This design was run with modified .lib files in place of the original ASAP7 PDK's. Gate delays, capacitances and power were changed (see the excerpt below), so these are not the results of the original ASAP7. The PDK's .lef, .gds and wire RC files are unchanged.

$ cat config.mk
export PLATFORM = asap7
export DESIGN_NAME = fifo_wr_arbiter
export DESIGN_NICKNAME = d
export VERILOG_FILES = /design/src/rtl/fifo_wr_arbiter.sv
export SDC_FILE = /design/constraint.sdc
export NUM_CORES = 1
export LEC_CHECK = 0
export BUFFER_PORTS_ARGS = -buffer_cell BUFx2_ASAP7_75t_R
export CORE_AREA = 2.5 2.5 7.1 7.3
export CORNER = TC
export CTS_CLUSTER_DIAMETER = 15
export DETAILED_ROUTE_END_ITERATION = 10
export DIE_AREA = 0 0 9.6 9.8
export GPL_ROUTABILITY_DRIVEN = 0
export PLACE_DENSITY = 0.79
export SYNTH_ARGS = -nofsm -noshare
export SYNTH_HDL_FRONTEND = slang
export SYNTH_SLANG_ARGS = --single-unit
export TC_NLDM_LIB_FILES = /design/modified/asap7sc7p5t_AO_RVT_TT_nldm_211120.lib /design/modified/asap7sc7p5t_INVBUF_RVT_TT_nldm_220122.lib /design/modified/asap7sc7p5t_OA_RVT_TT_nldm_211120.lib /design/modified/asap7sc7p5t_SIMPLE_RVT_TT_nldm_211120.lib /design/modified/asap7sc7p5t_SEQ_RVT_TT_nldm_220123.lib
$ cat constraint.sdc
# times in ps, capacitances in fF
create_clock -name wr_clk -period 510 [get_ports wr_clk]
set_input_delay 25.5 -clock wr_clk [delete_from_list [all_inputs] [get_ports wr_clk]]
set_output_delay 25.5 -clock wr_clk [all_outputs]
set_load 1 [all_outputs]
$ cat src/rtl/fifo_wr_arbiter.sv
// fifo_wr_arbiter: round-robin write arbiter feeding the write side of an async FIFO.
// NUM_REQ requesters compete for a single FIFO write port. The grant is combinational
// from req_valid and the registered state. No write is ever issued while fifo_full is high.
// Optional macro FIFO_ARB_BURST_EN lets a granted requester keep the grant for up to
// MAX_BURST consecutive beats. Without the macro, the grant rotates after every beat.
module fifo_wr_arbiter #(
    parameter int DATA_WIDTH = 8,
    parameter int NUM_REQ    = 4,
    parameter int MAX_BURST  = 4
) (
    input  logic                          wr_clk,
    input  logic                          wr_rst_n,
    input  logic [NUM_REQ-1:0]            req_valid,
    input  logic [NUM_REQ*DATA_WIDTH-1:0] req_data,
    output logic [NUM_REQ-1:0]            req_ready,
    input  logic                          fifo_full,
    output logic                          fifo_wr_en,
    output logic [DATA_WIDTH-1:0]         fifo_wr_data,
    output logic [$clog2(NUM_REQ)-1:0]    grant_id,
    output logic                          grant_valid
);

    localparam int ID_W = $clog2(NUM_REQ);

    if (NUM_REQ < 2 || NUM_REQ > 8 || MAX_BURST < 1 || MAX_BURST > 16) begin : g_bad_param
        $error("fifo_wr_arbiter: NUM_REQ must be 2..8 and MAX_BURST 1..16");
    end

    typedef enum logic {IDLE = 1'b0, LOCK = 1'b1} state_t;

    state_t          state_q, state_d;
    logic [ID_W-1:0] last_id_q, last_id_d;
    logic [ID_W-1:0] base_id;
    logic [ID_W-1:0] pick_id;
    logic            pick_vld;
    logic [ID_W-1:0] gnt_id;
    logic            gnt_vld;
    logic            xfer;

`ifdef FIFO_ARB_BURST_EN
    localparam int CNT_W = $clog2(MAX_BURST + 1);
    logic [ID_W-1:0]  lock_id_q, lock_id_d;
    logic [CNT_W-1:0] beat_cnt_q, beat_cnt_d;
    logic             lock_hit;

    // A held lock wins outright. A dropped lock re-arbitrates from the lock owner.
    assign lock_hit = (state_q == LOCK) && req_valid[lock_id_q];
    assign base_id  = (state_q == LOCK) ? lock_id_q : last_id_q;
`else
    assign base_id  = last_id_q;
`endif

    // Round-robin search: take the lowest valid index above base_id.
    // If there is none, wrap to the lowest valid index at or below base_id.
    always_comb begin
        pick_vld = 1'b0;
        pick_id  = '0;
        for (int i = NUM_REQ - 1; i >= 0; i--) begin
            if (req_valid[i] && i <= int'(base_id)) begin
                pick_vld = 1'b1;
                pick_id  = ID_W'(i);
            end
        end
        for (int i = NUM_REQ - 1; i >= 0; i--) begin
            if (req_valid[i] && i > int'(base_id)) begin
                pick_vld = 1'b1;
                pick_id  = ID_W'(i);
            end
        end
    end

    // Final grant selection: a live lock overrides the round-robin pick.
    always_comb begin
        gnt_vld = pick_vld;
        gnt_id  = pick_id;
`ifdef FIFO_ARB_BURST_EN
        if (lock_hit) begin
            gnt_vld = 1'b1;
            gnt_id  = lock_id_q;
        end
`endif
    end

    assign xfer = gnt_vld && !fifo_full;

    // State register: arbitration history and burst lock.
    always_ff @(posedge wr_clk) begin
        if (!wr_rst_n) begin
            state_q    <= IDLE;
            last_id_q  <= ID_W'(NUM_REQ - 1);
`ifdef FIFO_ARB_BURST_EN
            lock_id_q  <= '0;
            beat_cnt_q <= '0;
`endif
        end else begin
            state_q    <= state_d;
            last_id_q  <= last_id_d;
`ifdef FIFO_ARB_BURST_EN
            lock_id_q  <= lock_id_d;
            beat_cnt_q <= beat_cnt_d;
`endif
        end
    end

    // Next-state logic. Everything is frozen while the FIFO is full.
    always_comb begin
        state_d   = state_q;
        last_id_d = last_id_q;
`ifdef FIFO_ARB_BURST_EN
        lock_id_d  = lock_id_q;
        beat_cnt_d = beat_cnt_q;
        if (!fifo_full) begin
            if (lock_hit) begin
                // Locked beat. The last allowed beat releases the lock.
                if (beat_cnt_q == CNT_W'(MAX_BURST - 1)) begin
                    state_d    = IDLE;
                    last_id_d  = lock_id_q;
                    beat_cnt_d = '0;
                end else begin
                    beat_cnt_d = beat_cnt_q + 1'b1;
                end
            end else begin
                // The lock owner went away, so release the lock now.
                // The round-robin pick already started after it.
                if (state_q == LOCK) begin
                    state_d    = IDLE;
                    last_id_d  = lock_id_q;
                    beat_cnt_d = '0;
                end
                if (xfer) begin
                    last_id_d = gnt_id;
                    if (MAX_BURST > 1) begin
                        state_d    = LOCK;
                        lock_id_d  = gnt_id;
                        beat_cnt_d = CNT_W'(1);
                    end
                end
            end
        end
`else
        state_d = IDLE;
        if (xfer) begin
            last_id_d = gnt_id;
        end
`endif
    end

    // Output logic. All outputs are forced quiet while reset is held.
    always_comb begin
        req_ready    = '0;
        fifo_wr_en   = 1'b0;
        fifo_wr_data = '0;
        grant_id     = '0;
        grant_valid  = 1'b0;
        if (wr_rst_n && gnt_vld) begin
            grant_valid       = 1'b1;
            grant_id          = gnt_id;
            fifo_wr_data      = req_data[int'(gnt_id) * DATA_WIDTH +: DATA_WIDTH];
            fifo_wr_en        = !fifo_full;
            req_ready[gnt_id] = !fifo_full;
        end
    end

endmodule

$ cat asap7_excerpts/config.mk
# Some lines of asap7/config.mk
# A value set with ?= is a default, which the design's own settings replace.
export DONT_USE_CELLS          = *x1p*_ASAP7* *xp*_ASAP7*
export DONT_USE_CELLS          += SDF* ICG*
export IO_PLACER_H             ?= M4
export IO_PLACER_V             ?= M5
export PLACE_DENSITY ?= 0.60
export MIN_ROUTING_LAYER       ?= M2
export MIN_CLK_ROUTING_LAYER   ?= M4
export MAX_ROUTING_LAYER       ?= M7
$ cat asap7_excerpts/tech.lef
# Some lines of asap7/lef/asap7_tech_1x_201209.lef
LAYER M1
  TYPE ROUTING ;
  DIRECTION VERTICAL ;
  PITCH 0.036 ;
  WIDTH 0.018 ;
END M1
LAYER M2
  TYPE ROUTING ;
  DIRECTION HORIZONTAL ;
  WIDTH 0.018 ;
  PITCH 0.045 0.036 ;
END M2
LAYER M3
  TYPE ROUTING ;
  DIRECTION VERTICAL ;
  PITCH 0.036 ;
  WIDTH 0.018 ;
END M3
LAYER M4
  TYPE ROUTING ;
  DIRECTION HORIZONTAL ;
  PITCH 0.048 ;
  WIDTH 0.024 ;
END M4
LAYER M5
  TYPE ROUTING ;
  DIRECTION VERTICAL ;
  PITCH 0.048 ;
  WIDTH 0.024 ;
END M5
LAYER M6
  TYPE ROUTING ;
  DIRECTION HORIZONTAL ;
  PITCH 0.064 ;
  WIDTH 0.032 ;
END M6
LAYER M7
  TYPE ROUTING ;
  DIRECTION VERTICAL ;
  PITCH 0.064 ;
  WIDTH 0.032 ;
  TYPE ROUTING ;
  DIRECTION VERTICAL ;
END M7
# Some lines of asap7/lef/asap7sc7p5t_28_R_1x_220121a.lef
SITE asap7sc7p5t
  CLASS CORE ;
  SIZE 0.054 BY 0.270 ;
END asap7sc7p5t
$ cat asap7_excerpts/setRC.tcl
# Some lines of asap7/setRC.tcl
# kohm/um and fF/um, for estimates until the routed wires are extracted.
set_layer_rc -layer M2 -resistance 4.62311E-02 -capacitance 1.84542E-01
set_layer_rc -layer M3 -resistance 3.63251E-02 -capacitance 1.53955E-01
set_layer_rc -layer M4 -resistance 2.03083E-02 -capacitance 1.89434E-01
set_layer_rc -layer M5 -resistance 1.93005E-02 -capacitance 1.71593E-01
set_layer_rc -layer M6 -resistance 1.18619E-02 -capacitance 1.76146E-01
set_layer_rc -layer M7 -resistance 1.25311E-02 -capacitance 1.47030E-01
set_wire_rc -signal -resistance 3.23151E-02 -capacitance 1.73323E-01
set_wire_rc -clock -resistance 5.13971E-02 -capacitance 1.44549E-01
$ cat asap7_excerpts/modified/cells.lib
/* Modified .lib (not the original ASAP7 values) */
/* Excerpt of the modified library that the flow read. It holds, for a selection of cell families,
   the type with the most total area after synthesis of run 1. It also covers part of the worst
   setup path after layout of run 1. Some of that path's arcs have their delay table, with only the
   index points near the path's slews and loads. Where several tables fit an arc's edges, the
   slowest sets its delay; tables that set no delay on this path are left out. Further tables are
   examples, with their first few index points only. All files have the units and conditions of the
   first. Other cells, attributes and tables are omitted. */
/* /design/modified/asap7sc7p5t_AO_RVT_TT_nldm_211120.lib (modified) */
library (asap7sc7p5t_AO_RVT_TT_nldm_211120) {
  delay_model : table_lookup;
  capacitive_load_unit (1,ff);
  leakage_power_unit : "1pW";
  time_unit : "1ps";
  voltage_unit : "1V";
  input_threshold_pct_fall : 50;
  input_threshold_pct_rise : 50;
  nom_voltage : 0.7;
  output_threshold_pct_fall : 50;
  output_threshold_pct_rise : 50;
  slew_lower_threshold_pct_fall : 10;
  slew_lower_threshold_pct_rise : 10;
  slew_upper_threshold_pct_fall : 90;
  slew_upper_threshold_pct_rise : 90;
  lu_table_template (delay_template_7x7_x1) {
    variable_1 : input_net_transition;
    variable_2 : total_output_net_capacitance;
  }
  power_lut_template (power_template_7x7_x1) {
    variable_1 : input_transition_time;
    variable_2 : total_output_net_capacitance;
  }
  cell (AO221x1_ASAP7_75t_R) {
    area : 0.1458;
    pin (Y) {
      direction : output;
      function : "(A1 * A2) + (B1 * B2) + (C)";
      timing () {
        related_pin : "C";
        timing_sense : positive_unate;
        timing_type : combinational;
        when : "(A1 * !A2 * B1 * !B2)";
        cell_fall (delay_template_7x7_x1) {
          index_1 ("40, 80");
          index_2 ("0.72, 1.44");
          values ( \
            "48.3466, 52.9696", \
            "57.819, 62.6506" \
          );
        }
      }
    }
    pin (A1) {
      direction : input;
      capacitance : 0.52382;
    }
    pin (A2) {
      direction : input;
      capacitance : 0.485743;
    }
    pin (B1) {
      direction : input;
      capacitance : 0.574798;
    }
    pin (B2) {
      direction : input;
      capacitance : 0.538299;
    }
    pin (C) {
      direction : input;
      capacitance : 0.53464;
    }
  }
  cell (AO22x1_ASAP7_75t_R) {
    area : 0.13122;
    leakage_power () {
      value : 51.5472;
    }
    pin (Y) {
      direction : output;
      function : "(A1 * A2) + (B1 * B2)";
      internal_power () {
        related_pin : "B2";
        when : "(!A1 * !A2 * B1)";
        rise_power (power_template_7x7_x1) {
          index_1 ("5, 10, 20");
          index_2 ("0.72, 1.44, 2.88");
          values ( \
            "0.134874, 0.140401, 0.145632", \
            "0.131196, 0.136159, 0.141508", \
            "0.12498, 0.128247, 0.133215" \
          );
        }
      }
    }
    pin (A1) {
      direction : input;
      capacitance : 0.414347;
    }
    pin (A2) {
      direction : input;
      capacitance : 0.453519;
    }
    pin (B1) {
      direction : input;
      capacitance : 0.440595;
    }
    pin (B2) {
      direction : input;
      capacitance : 0.470021;
    }
  }
  cell (AO32x1_ASAP7_75t_R) {
    area : 0.11664;
    pin (Y) {
      direction : output;
      function : "(A1 * A2 * A3) + (B1 * B2)";
      timing () {
        related_pin : "A2";
        timing_sense : positive_unate;
        timing_type : combinational;
        when : "(A1 * A3 * B1 * !B2)";
        cell_fall (delay_template_7x7_x1) {
          index_1 ("20, 40, 80, 160");
          index_2 ("0.72, 1.44");
          values ( \
            "40.7642, 45.1436", \
            "47.2376, 51.6279", \
            "57.2493, 61.8399", \
            "72.0485, 77.0012" \
          );
        }
      }
    }
    pin (A1) {
      direction : input;
      capacitance : 0.557663;
    }
    pin (A2) {
      direction : input;
      capacitance : 0.462728;
    }
    pin (A3) {
      direction : input;
      capacitance : 0.516513;
    }
    pin (B1) {
      direction : input;
      capacitance : 0.491787;
    }
    pin (B2) {
      direction : input;
      capacitance : 0.445258;
    }
  }
}
/* /design/modified/asap7sc7p5t_INVBUF_RVT_TT_nldm_220122.lib (modified) */
library (asap7sc7p5t_INVBUF_RVT_TT_nldm_211120) {
  lu_table_template (delay_template_7x7_x1) {
    variable_1 : input_net_transition;
    variable_2 : total_output_net_capacitance;
  }
  cell (BUFx2_ASAP7_75t_R) {
    area : 0.0729;
    pin (Y) {
      direction : output;
      function : "A";
      timing () {
        related_pin : "A";
        timing_sense : positive_unate;
        timing_type : combinational;
        cell_fall (delay_template_7x7_x1) {
          index_1 ("10, 20");
          index_2 ("1.44, 2.88, 5.76");
          values ( \
            "36.6808, 42.269, 51.8483", \
            "43.3784, 48.8108, 58.2682" \
          );
        }
      }
    }
    pin (A) {
      direction : input;
      capacitance : 0.817447;
    }
  }
  cell (BUFx6f_ASAP7_75t_R) {
    area : 0.1458;
    leakage_power () {
      value : 196.451;
    }
    pin (Y) {
      direction : output;
      function : "A";
    }
    pin (A) {
      direction : input;
      capacitance : 1.84039;
    }
  }
  cell (INVx1_ASAP7_75t_R) {
    area : 0.04374;
    leakage_power () {
      value : 48.0893;
    }
    pin (Y) {
      direction : output;
      function : "!A";
    }
    pin (A) {
      direction : input;
      capacitance : 0.644725;
    }
  }
  cell (INVx3_ASAP7_75t_R) {
    area : 0.0729;
    pin (Y) {
      direction : output;
      function : "!A";
      timing () {
        related_pin : "A";
        timing_sense : negative_unate;
        timing_type : combinational;
        cell_fall (delay_template_7x7_x1) {
          index_1 ("40, 80");
          index_2 ("2.88, 5.76");
          values ( \
            "21.6379, 29.7852", \
            "28.496, 39.829" \
          );
        }
      }
    }
    pin (A) {
      direction : input;
      capacitance : 1.83753;
    }
  }
}
/* /design/modified/asap7sc7p5t_OA_RVT_TT_nldm_211120.lib (modified) */
library (asap7sc7p5t_OA_RVT_TT_nldm_211120) {
  lu_table_template (delay_template_7x7_x1) {
    variable_1 : input_net_transition;
    variable_2 : total_output_net_capacitance;
  }
  power_lut_template (power_template_7x7_x1) {
    variable_1 : input_transition_time;
    variable_2 : total_output_net_capacitance;
  }
  cell (OA21x2_ASAP7_75t_R) {
    area : 0.10206;
    leakage_power () {
      value : 88.911;
    }
    pin (Y) {
      direction : output;
      function : "(A1 * B) + (A2 * B)";
      timing () {
        related_pin : "A2";
        timing_sense : positive_unate;
        timing_type : combinational;
        cell_fall (delay_template_7x7_x1) {
          index_1 ("10, 20");
          index_2 ("1.44, 2.88, 5.76");
          values ( \
            "34.4045, 39.1509, 46.9954", \
            "38.7209, 43.4654, 51.3299" \
          );
        }
      }
      internal_power () {
        related_pin : "B";
        when : "(!A1 * A2)";
        rise_power (power_template_7x7_x1) {
          index_1 ("5, 10");
          index_2 ("1.44, 2.88");
          values ( \
            "0.19566, 0.205116", \
            "0.191489, 0.200659" \
          );
        }
      }
    }
    pin (A1) {
      direction : input;
      capacitance : 0.621246;
    }
    pin (A2) {
      direction : input;
      capacitance : 0.655078;
    }
    pin (B) {
      direction : input;
      capacitance : 0.641372;
    }
  }
}
/* /design/modified/asap7sc7p5t_SIMPLE_RVT_TT_nldm_211120.lib (modified) */
library (asap7sc7p5t_SIMPLE_RVT_TT_nldm_211120) {
  lu_table_template (delay_template_7x7_x1) {
    variable_1 : input_net_transition;
    variable_2 : total_output_net_capacitance;
  }
  power_lut_template (power_template_7x7_x1) {
    variable_1 : input_transition_time;
    variable_2 : total_output_net_capacitance;
  }
  cell (AND2x2_ASAP7_75t_R) {
    area : 0.08748;
    leakage_power () {
      value : 106.348;
    }
    pin (Y) {
      direction : output;
      function : "(A * B)";
      timing () {
        related_pin : "A";
        timing_sense : positive_unate;
        timing_type : combinational;
        cell_rise (delay_template_7x7_x1) {
          index_1 ("5, 10, 20");
          index_2 ("1.44, 2.88");
          values ( \
            "27.4702, 32.5357", \
            "29.1826, 34.2328", \
            "32.4461, 37.4877" \
          );
        }
      }
      internal_power () {
        related_pin : "B";
        rise_power (power_template_7x7_x1) {
          index_1 ("5, 10");
          index_2 ("1.44, 2.88");
          values ( \
            "0.187354, 0.195836", \
            "0.183735, 0.192124" \
          );
        }
      }
    }
    pin (A) {
      direction : input;
      capacitance : 0.662157;
    }
    pin (B) {
      direction : input;
      capacitance : 0.721061;
    }
  }
  cell (NAND2x1_ASAP7_75t_R) {
    area : 0.08748;
    leakage_power () {
      value : 49.2672;
    }
    pin (Y) {
      direction : output;
      function : "(!A) + (!B)";
      timing () {
        related_pin : "A";
        timing_sense : negative_unate;
        timing_type : combinational;
        cell_rise (delay_template_7x7_x1) {
          index_1 ("5, 10, 20");
          index_2 ("0.72, 1.44");
          values ( \
            "14.4242, 18.5444", \
            "16.8086, 21.0641", \
            "21.8935, 26.0688" \
          );
        }
      }
    }
    pin (A) {
      direction : input;
      capacitance : 1.0793;
    }
    pin (B) {
      direction : input;
      capacitance : 1.07946;
    }
  }
  cell (NOR2x2_ASAP7_75t_R) {
    area : 0.1458;
    leakage_power () {
      value : 144.431;
    }
    pin (Y) {
      direction : output;
      function : "(!A * !B)";
      timing () {
        related_pin : "A";
        timing_sense : negative_unate;
        timing_type : combinational;
        cell_rise (delay_template_7x7_x1) {
          index_1 ("5, 10, 20");
          index_2 ("1.44, 2.88");
          values ( \
            "14.8911, 19.4582", \
            "17.2724, 21.8691", \
            "21.0287, 26.1629" \
          );
        }
      }
    }
    pin (A) {
      direction : input;
      capacitance : 2.62587;
    }
    pin (B) {
      direction : input;
      capacitance : 2.78913;
    }
  }
  cell (OR2x2_ASAP7_75t_R) {
    area : 0.08748;
    leakage_power () {
      value : 106.632;
    }
    pin (Y) {
      direction : output;
      function : "(A) + (B)";
      timing () {
        related_pin : "A";
        timing_sense : positive_unate;
        timing_type : combinational;
        cell_rise (delay_template_7x7_x1) {
          index_1 ("5, 10, 20");
          index_2 ("1.44, 2.88");
          values ( \
            "20.746, 24.5289", \
            "22.7241, 26.5249", \
            "26.4999, 30.2516" \
          );
        }
      }
    }
    pin (A) {
      direction : input;
      capacitance : 0.53712;
    }
    pin (B) {
      direction : input;
      capacitance : 0.55201;
    }
  }
}
/* /design/modified/asap7sc7p5t_SEQ_RVT_TT_nldm_220123.lib (modified) */
library (asap7sc7p5t_SEQ_RVT_TT_nldm_220123) {
  lu_table_template (delay_template_7x7) {
    variable_1 : input_net_transition;
    variable_2 : total_output_net_capacitance;
  }
  cell (DFFHQNx1_ASAP7_75t_R) {
    area : 0.2916;
    leakage_power () {
      value : 176.897;
    }
    pin (QN) {
      direction : output;
      function : "IQN";
      timing () {
        related_pin : "CLK";
        timing_sense : non_unate;
        timing_type : rising_edge;
        cell_rise (delay_template_7x7) {
          index_1 ("10, 20, 40");
          index_2 ("2.88, 5.76, 11.52, 23.04");
          values ( \
            "65.1135, 79.2176, 104.271, 152.657", \
            "68.5678, 82.6731, 107.726, 156.117", \
            "74.301, 88.4018, 113.469, 161.843" \
          );
        }
      }
    }
    pin (CLK) {
      direction : input;
      capacitance : 0.550694;
    }
    pin (D) {
      direction : input;
      capacitance : 0.648234;
    }
    ff (IQN,IQNN) {
      clocked_on : "CLK";
      next_state : "!D";
    }
  }
}
# results with the modified .lib
==> Cells and area after synthesis of run 1, for the excerpt's cell types <==
{ "synth_cells_by_type": {"columns": ["cell_type", "n", "total_area_um2"], "rows": [
  ["AO22x1", 9, 1.181],
  ["AO32x1", 10, 1.166],
  ["OA21x2", 10, 1.021],
  ["AND2x2", 8, 0.700],
  ["DFFHQNx1", 2, 0.583],
  ["AO221x1", 3, 0.437],
  ["BUFx6f", 3, 0.437],
  ["INVx1", 7, 0.306],
  ["NOR2x2", 2, 0.292],
  ["NAND2x1", 3, 0.262],
  ["OR2x2", 2, 0.175],
  ["INVx3", 1, 0.073],
  ["types not in the excerpt (8)", 13, 1.254],
  ["all cells", 73, 7.888]
]} }

==> Cell delays on the worst setup path of the routed design of run 1 <==
Loads are pin plus wire capacitance. Wire resistance can move a delay away from a plain table lookup.
{ "layout_launch": {"path_kind": "register to output", "launch_clk_at_ps": 70.4} }
{ "layout_arcs": {"columns": ["cell_type", "arc", "edge_in_out", "wire_delay_in_ps", "input_slew_ps", "output_load_fF", "cell_delay_ps"], "rows": [
  ["DFFHQNx1", "CLK->QN", "rise->rise", 0.0, 14.1, 6.70, 84.4],
  ["INVx3", "A->Y", "rise->fall", 0.4, 74.9, 5.49, 37.3],
  ["AO221x1", "C->Y", "fall->fall", 0.5, 44.1, 0.50, 47.9],
  ["AO32x1", "B2->Y", "fall->fall", 0.0, 14.8, 7.36, 71.1],
  ["AO32x1", "A2->Y", "fall->fall", 1.5, 74.7, 0.78, 56.3],
  ["OA21x2", "A2->Y", "fall->fall", 0.1, 16.9, 1.19, 36.5],
  ["BUFx2", "A->Y", "fall->fall", 0.1, 14.2, 1.44, 39.4]
]} }
{ "layout_path_end": {"arrival_ps": 446.1, "t_required_ps": 484.5, "slack_ps": 38.4} }

# results with the modified .lib
==> metrics.cfg, run 1 <==
[grt]
overflow = 0
grt_pass1_wl_um = 499
grt_pass1_vias = 921
grt_max_degree = 12
gr-usage-all-layers_pct = 4.19

[floorplanning]
dieArea_sq_um = 94.1
rows = 17
initial_core_util_pct = 37.9
core_area_sq_um = 20.8
die_h_um = 9.80
io_pins = 55
die_x_um = 9.60

[outcome]
status = completed

[critical_path]
required_ps = 485
crit_type = reg -> out
worstSetupStartpointType = flop
cp.arrival_ps = 446
cp_max_fo = 11
endpoint_kind = primary output

[layout]
finalNonFillerCells = 160
fill_cells = 136
syn_to_final_growth_pct = 58.6
antenna_cells = 0
finalNetCount = 167
largest_reg_flops = 2
drive_above_1_share_pct = 65.1

[run]
cap_violations = 0

[logic_synthesis]
yosysSeqAreaShare_pct = 7.39
synth_nets = 112
synth_seq_cells = 2
netlist_area_sq_um = 7.89
postSynthAreaPerCell_sq_um = 0.108
synth.distinct_cells = 20
syn_inst = 73
yosysTopAreaCell = AO22x1
yosys-top-cells-area = AO22x1 15%, AO32x1 15%, OA21x2 13%, AND2x2 8.9%, DFFHQNx1 7.4%
synth_top_area_share_pct = 15.0
yosysWarnings = 1

[sta]
finalHoldViolCount = 0
maxSlewHeadroom_pct = 69.8
grt_setup_unrepaired = false
fmax_mhz = 2120
worstMarginPinSlew_ps = 96.5
fin_crit_sh_pct = 92.5
post-route-min-period_ps = 472
fin_tns_setup_ps = 0
finalSetupViolations = 0
slew_violations = 0
fin_worst_skew_ps = 2.54

[place]
placed_cells = 157
dpl.hpwl_um = 301
portBuffers = 54

[clock_network]
ctsResizeCount = 0
cts_root_buf = BUFx2
htree_levels = 1
clock_sinks = 2
ctsHoldBuffers = 0
cts_tree = done
clockBufferDepth = 2
cts-buffers-inserted = 3
cts_setup_buffers = 0
insertion_delay_ps = 71
clk_pin_slew_worst_paths_ps = 14

[drt]
dr.pass1.iters = 3
postRouteAntennaNets = 0
via_per_inst = 6.14
drt-initial-drc-count = 61
drt-total-wl_um = 341
drc = 0
vias = 983
wl_per_cell_um = 2.13

[power]
ir_worst_vdd_mv = 0.908
leakage_nw = 5.48
p_per_area_nw_per_um2 = 3500

[hold_path]
hp-class = in -> reg

worst max-delay path: stages, from the launching register on:
cell	delay [ps]
DFFHQNx1	84
INVx3	37
AO221x1	48
AO32x1	71
AO32x1	56
OA21x2	37
BUFx2	39
placed cells by master (no fill, tap or decap):
cell type,count
NOR2x1,1
AO21x1,4
NOR2x2,2
OR2x2,2
AND2x2,8
BUFx2,57
INVx3,1
AND3x1,2
AO32x1,10
INVx2,1
AO22x1,9
OAI22x1,1
AO221x1,3
NAND2x1,3
AOI21x1,2
OA211x2,1
OA21x2,10
INVx1,7
DFFHQNx1,2
stage by stage:
step	power (mW)	utilization (%)	hold WS [ps]	setup WS, ps	area [sq um]
after detailed placement	0.0352	59.0	90.2	112	12.3
after global placement	0.0348	59.0	89.8	120	12.3
final	0.0438	60.1	15.8	38.4	12.5
after global routing	0.0463	60.1	14.4	20.2	12.5
after CTS	0.0441	60.1	15.4	35.9	12.5
after floorplan	0.0260	-	43.5	158	7.89
layout make-up:
type | count | area (sq um) | share of cell area (%)
multi-input cells | 58 | 6.34 | 50.7
repair buffers | 54 | 3.94 | 31.5
well taps | 34 | 0.991 | 7.93
flip-flops and latches | 2 | 0.583 | 4.66
inverters | 9 | 0.437 | 3.50
clock buffers | 3 | 0.219 | 1.75
report_power, final:
group	switching [mW]	internal [mW]	leakage (nW)	total, mW
clock	0.00331	0.00558	0.0982	0.00889
sequential	0.000987	0.00430	0.342	0.00528
combinational	0.0130	0.0166	5.04	0.0296
kinds of logic (layout without fill, tap and decap cells):
| logic type | count (synthesis) | count (layout) | synth area share, % |
|---|---|---|---|
| flops | 2 | 2 | 7.39 |
| buf+inv | 13 | 66 | 12.2 |
| compound gates | 40 | 40 | 59.0 |
| simple gates | 18 | 18 | 21.4 |
final timing paths:
check | startpoint | cells past startpoint | end | slack [ps]
max reg2reg | base_id[1] | 5 | base_id[0] | 192
max | base_id[1] | 6 | fifo_wr_data[3] | 38
min reg2reg | base_id[0] | 3 | base_id[0] | 153
min | wr_rst_n | 3 | base_id[0] | 16
synthesized netlist by cell type:
cell type	instances
AO32x1	10
OA21x2	10
AO22x1	9
AND2x2	8
INVx1	7
AO21x1	4
AO221x1	3
BUFx6f	3
NAND2x1	3
AND3x1	2
AOI21x1	2
DFFHQNx1	2
NOR2x2	2
OR2x2	2
BUFx3	1
INVx2	1
INVx3	1
NOR2x1	1
OA211x2	1
OAI22x1	1
metal layers:
layer	GRT usage (%)	part of all wire, %	vias to the layer above	routed length, um
M1	-	-	391	-
M2	9.21	37	472	125
M3	6.40	35	95	119
M4	3.14	20	25	69
M5	2.14	7.6	0	26
M6	0	0	0	0
M7	0	0	-	0
No activity file was read; power rests on OpenSTA's default activity.
==> run 2: changes to the inputs <==
--- a/config.mk
+++ b/config.mk
@@ -5,7 +5,7 @@
 export SDC_FILE = /design/constraint.sdc
 export NUM_CORES = 1
 export LEC_CHECK = 0
-export BUFFER_PORTS_ARGS = -buffer_cell BUFx2_ASAP7_75t_R
+export BUFFER_PORTS_ARGS = -buffer_cell BUFx3_ASAP7_75t_R
 export CORE_AREA = 2.5 2.5 7.1 7.3
 export CORNER = TC
 export CTS_CLUSTER_DIAMETER = 15
# results with the modified .lib
==> metrics.cfg, run 2 (synthesis gave the netlist of run 1 again) <==
[power]
p_seq_share_pct = 11.3
combPwrFrac_pct = 70.0
power_switching_share_pct = 37.2
power.internal_mw = 0.0292
ir_worst_vdd_mv = 0.947
clkPwrFrac_pct = 18.7
leakage_nw = 6.47
power_mw = 0.0464
p_per_area_nw_per_um2 = 3490
p_sw_mw = 0.0173

[drt]
drc = 0
vias = 981
drt-total-wl_um = 342
wl_per_cell_um = 2.14
drt-initial-drc-count = 23
postRouteAntennaNets = 0
dr.pass1.iters = 4
via_per_inst = 6.13

[clock_network]
ctsHoldBuffers = 0
ctsResizeCount = 0
htree_levels = 1
cts_setup_buffers = 0
cts_tree = done
clk_pin_slew_worst_paths_ps = 14
cts-buffers-inserted = 3
insertion_delay_ps = 70
cts_root_buf = BUFx2
clockBufferDepth = 2
clock_sinks = 2

[floorplanning]
dieArea_sq_um = 94.1
initial_core_util_pct = 37.9
die_h_um = 9.80
die_x_um = 9.60
io_pins = 55
rows = 17
core_area_sq_um = 20.8

[layout]
fin_util_pct = 63.9
finalNetCount = 167
drive_above_1_share_pct = 65.1
largest_reg_flops = 2
final_common_cell = BUFx3
antenna_cells = 0
final_cell_mix = 54 x BUFx3, 10 x OA21x2, 10 x AO32x1
syn_to_final_growth_pct = 68.6

[critical_path]
cp_max_fo = 11
r2r_cells = 5
r2r_setup_slack_ps = 196
cp.arrival_ps = 437
r2r-end = base_id[0]
required_ps = 485
timing.rr.start = base_id[1]
endpoint_kind = primary output
worstSetupStartpointType = flop
crit_type = reg -> out
worstSetupEndpoint = fifo_wr_data[2]
startpoint = base_id[1]

[grt]
grt_max_degree = 12
grt_util_m4_pct = 3.49
overflow = 0
grt_pass1_wl_um = 482
grt.busiest_layer = M2
grt_util_m2_pct = 8.62
gr-usage-all-layers_pct = 4.13
grt_pass1_vias = 887
grtUsagem3_pct = 6.21

[sta]
post-route-min-period_ps = 462
grt_setup_unrepaired = false
worstMarginPinSlew_ps = 104
fin_tns_setup_ps = 0
hold_slack_ps = 10.7
fin_worst_skew_ps = 2.38
maxSlewHeadroom_pct = 67.5
worst_slack_ps = 47.9
fin_crit_sh_pct = 90.6
finalHoldViolCount = 0
slew_violations = 0
fmax_mhz = 2160
finalSetupViolations = 0

[place]
dpl.hpwl_um = 302
place_ws_ps = 123
portBuffers = 54

[hold_path]
hp-class = in -> reg

[outcome]
status = completed

[run]
cap_violations = 0

run 2: changes by cell type in the layout (fill, tap and decap cells not counted):
cell and delta:
BUFx3 +54, BUFx2 -54
run 2: power groups by stage:
stage | clock, mW | combinational [mW] | sequential, mW
after global placement | 0 | 0.0325 | 0.00533
after detailed placement | 0 | 0.0327 | 0.00537
after CTS | 0.00879 | 0.0328 | 0.00526
final | 0.00870 | 0.0325 | 0.00526
after floorplan | 0 | 0.0207 | 0.00528
after global routing | 0.00952 | 0.0340 | 0.00530
run 2: layer usage:
metal	wire [um]	vias to the layer above
M5	25	0
M7	0	-
M4	75	25
M1	-	391
M2	122	468
M6	0	0
M3	118	97
run 2: final cells by class:
cell class,instances,area [sq um]
Inverter,9,0.437
Tap cell,34,0.991
Timing Repair Buffer,54,4.72
Fill cell,146,7.52
Multi-Input combinational cell,58,6.34
Sequential cell,2,0.583
Clock buffer,3,0.219
run 2: per-stage QoR:
step / instance area [sq um] / std cells
CTS: 13.3 / 160
global route: 13.3 / 160
floorplan: 7.89 / 73
finish: 13.3 / 160
global placement: 13.1 / 157
detailed placement: 13.1 / 157
run 2: worst max-delay path: stages, from the launching register on:
cell      delay (ps)
DFFHQNx1          83
INVx3             35
AO221x1           47
AO32x1            71
AO32x1            56
OA21x2            36
BUFx3             35
run 2: worst min path at each step:
stage	from	end	slack, ps	depth (start not counted)
finish	wr_rst_n	base_id[0]	11	3
global route	wr_rst_n	base_id[0]	11	3
CTS	wr_rst_n	base_id[0]	10	3
detailed placement	wr_rst_n	base_id[0]	85	3
global placement	wr_rst_n	base_id[0]	84	3
floorplan	wr_rst_n	base_id[0]	44	2
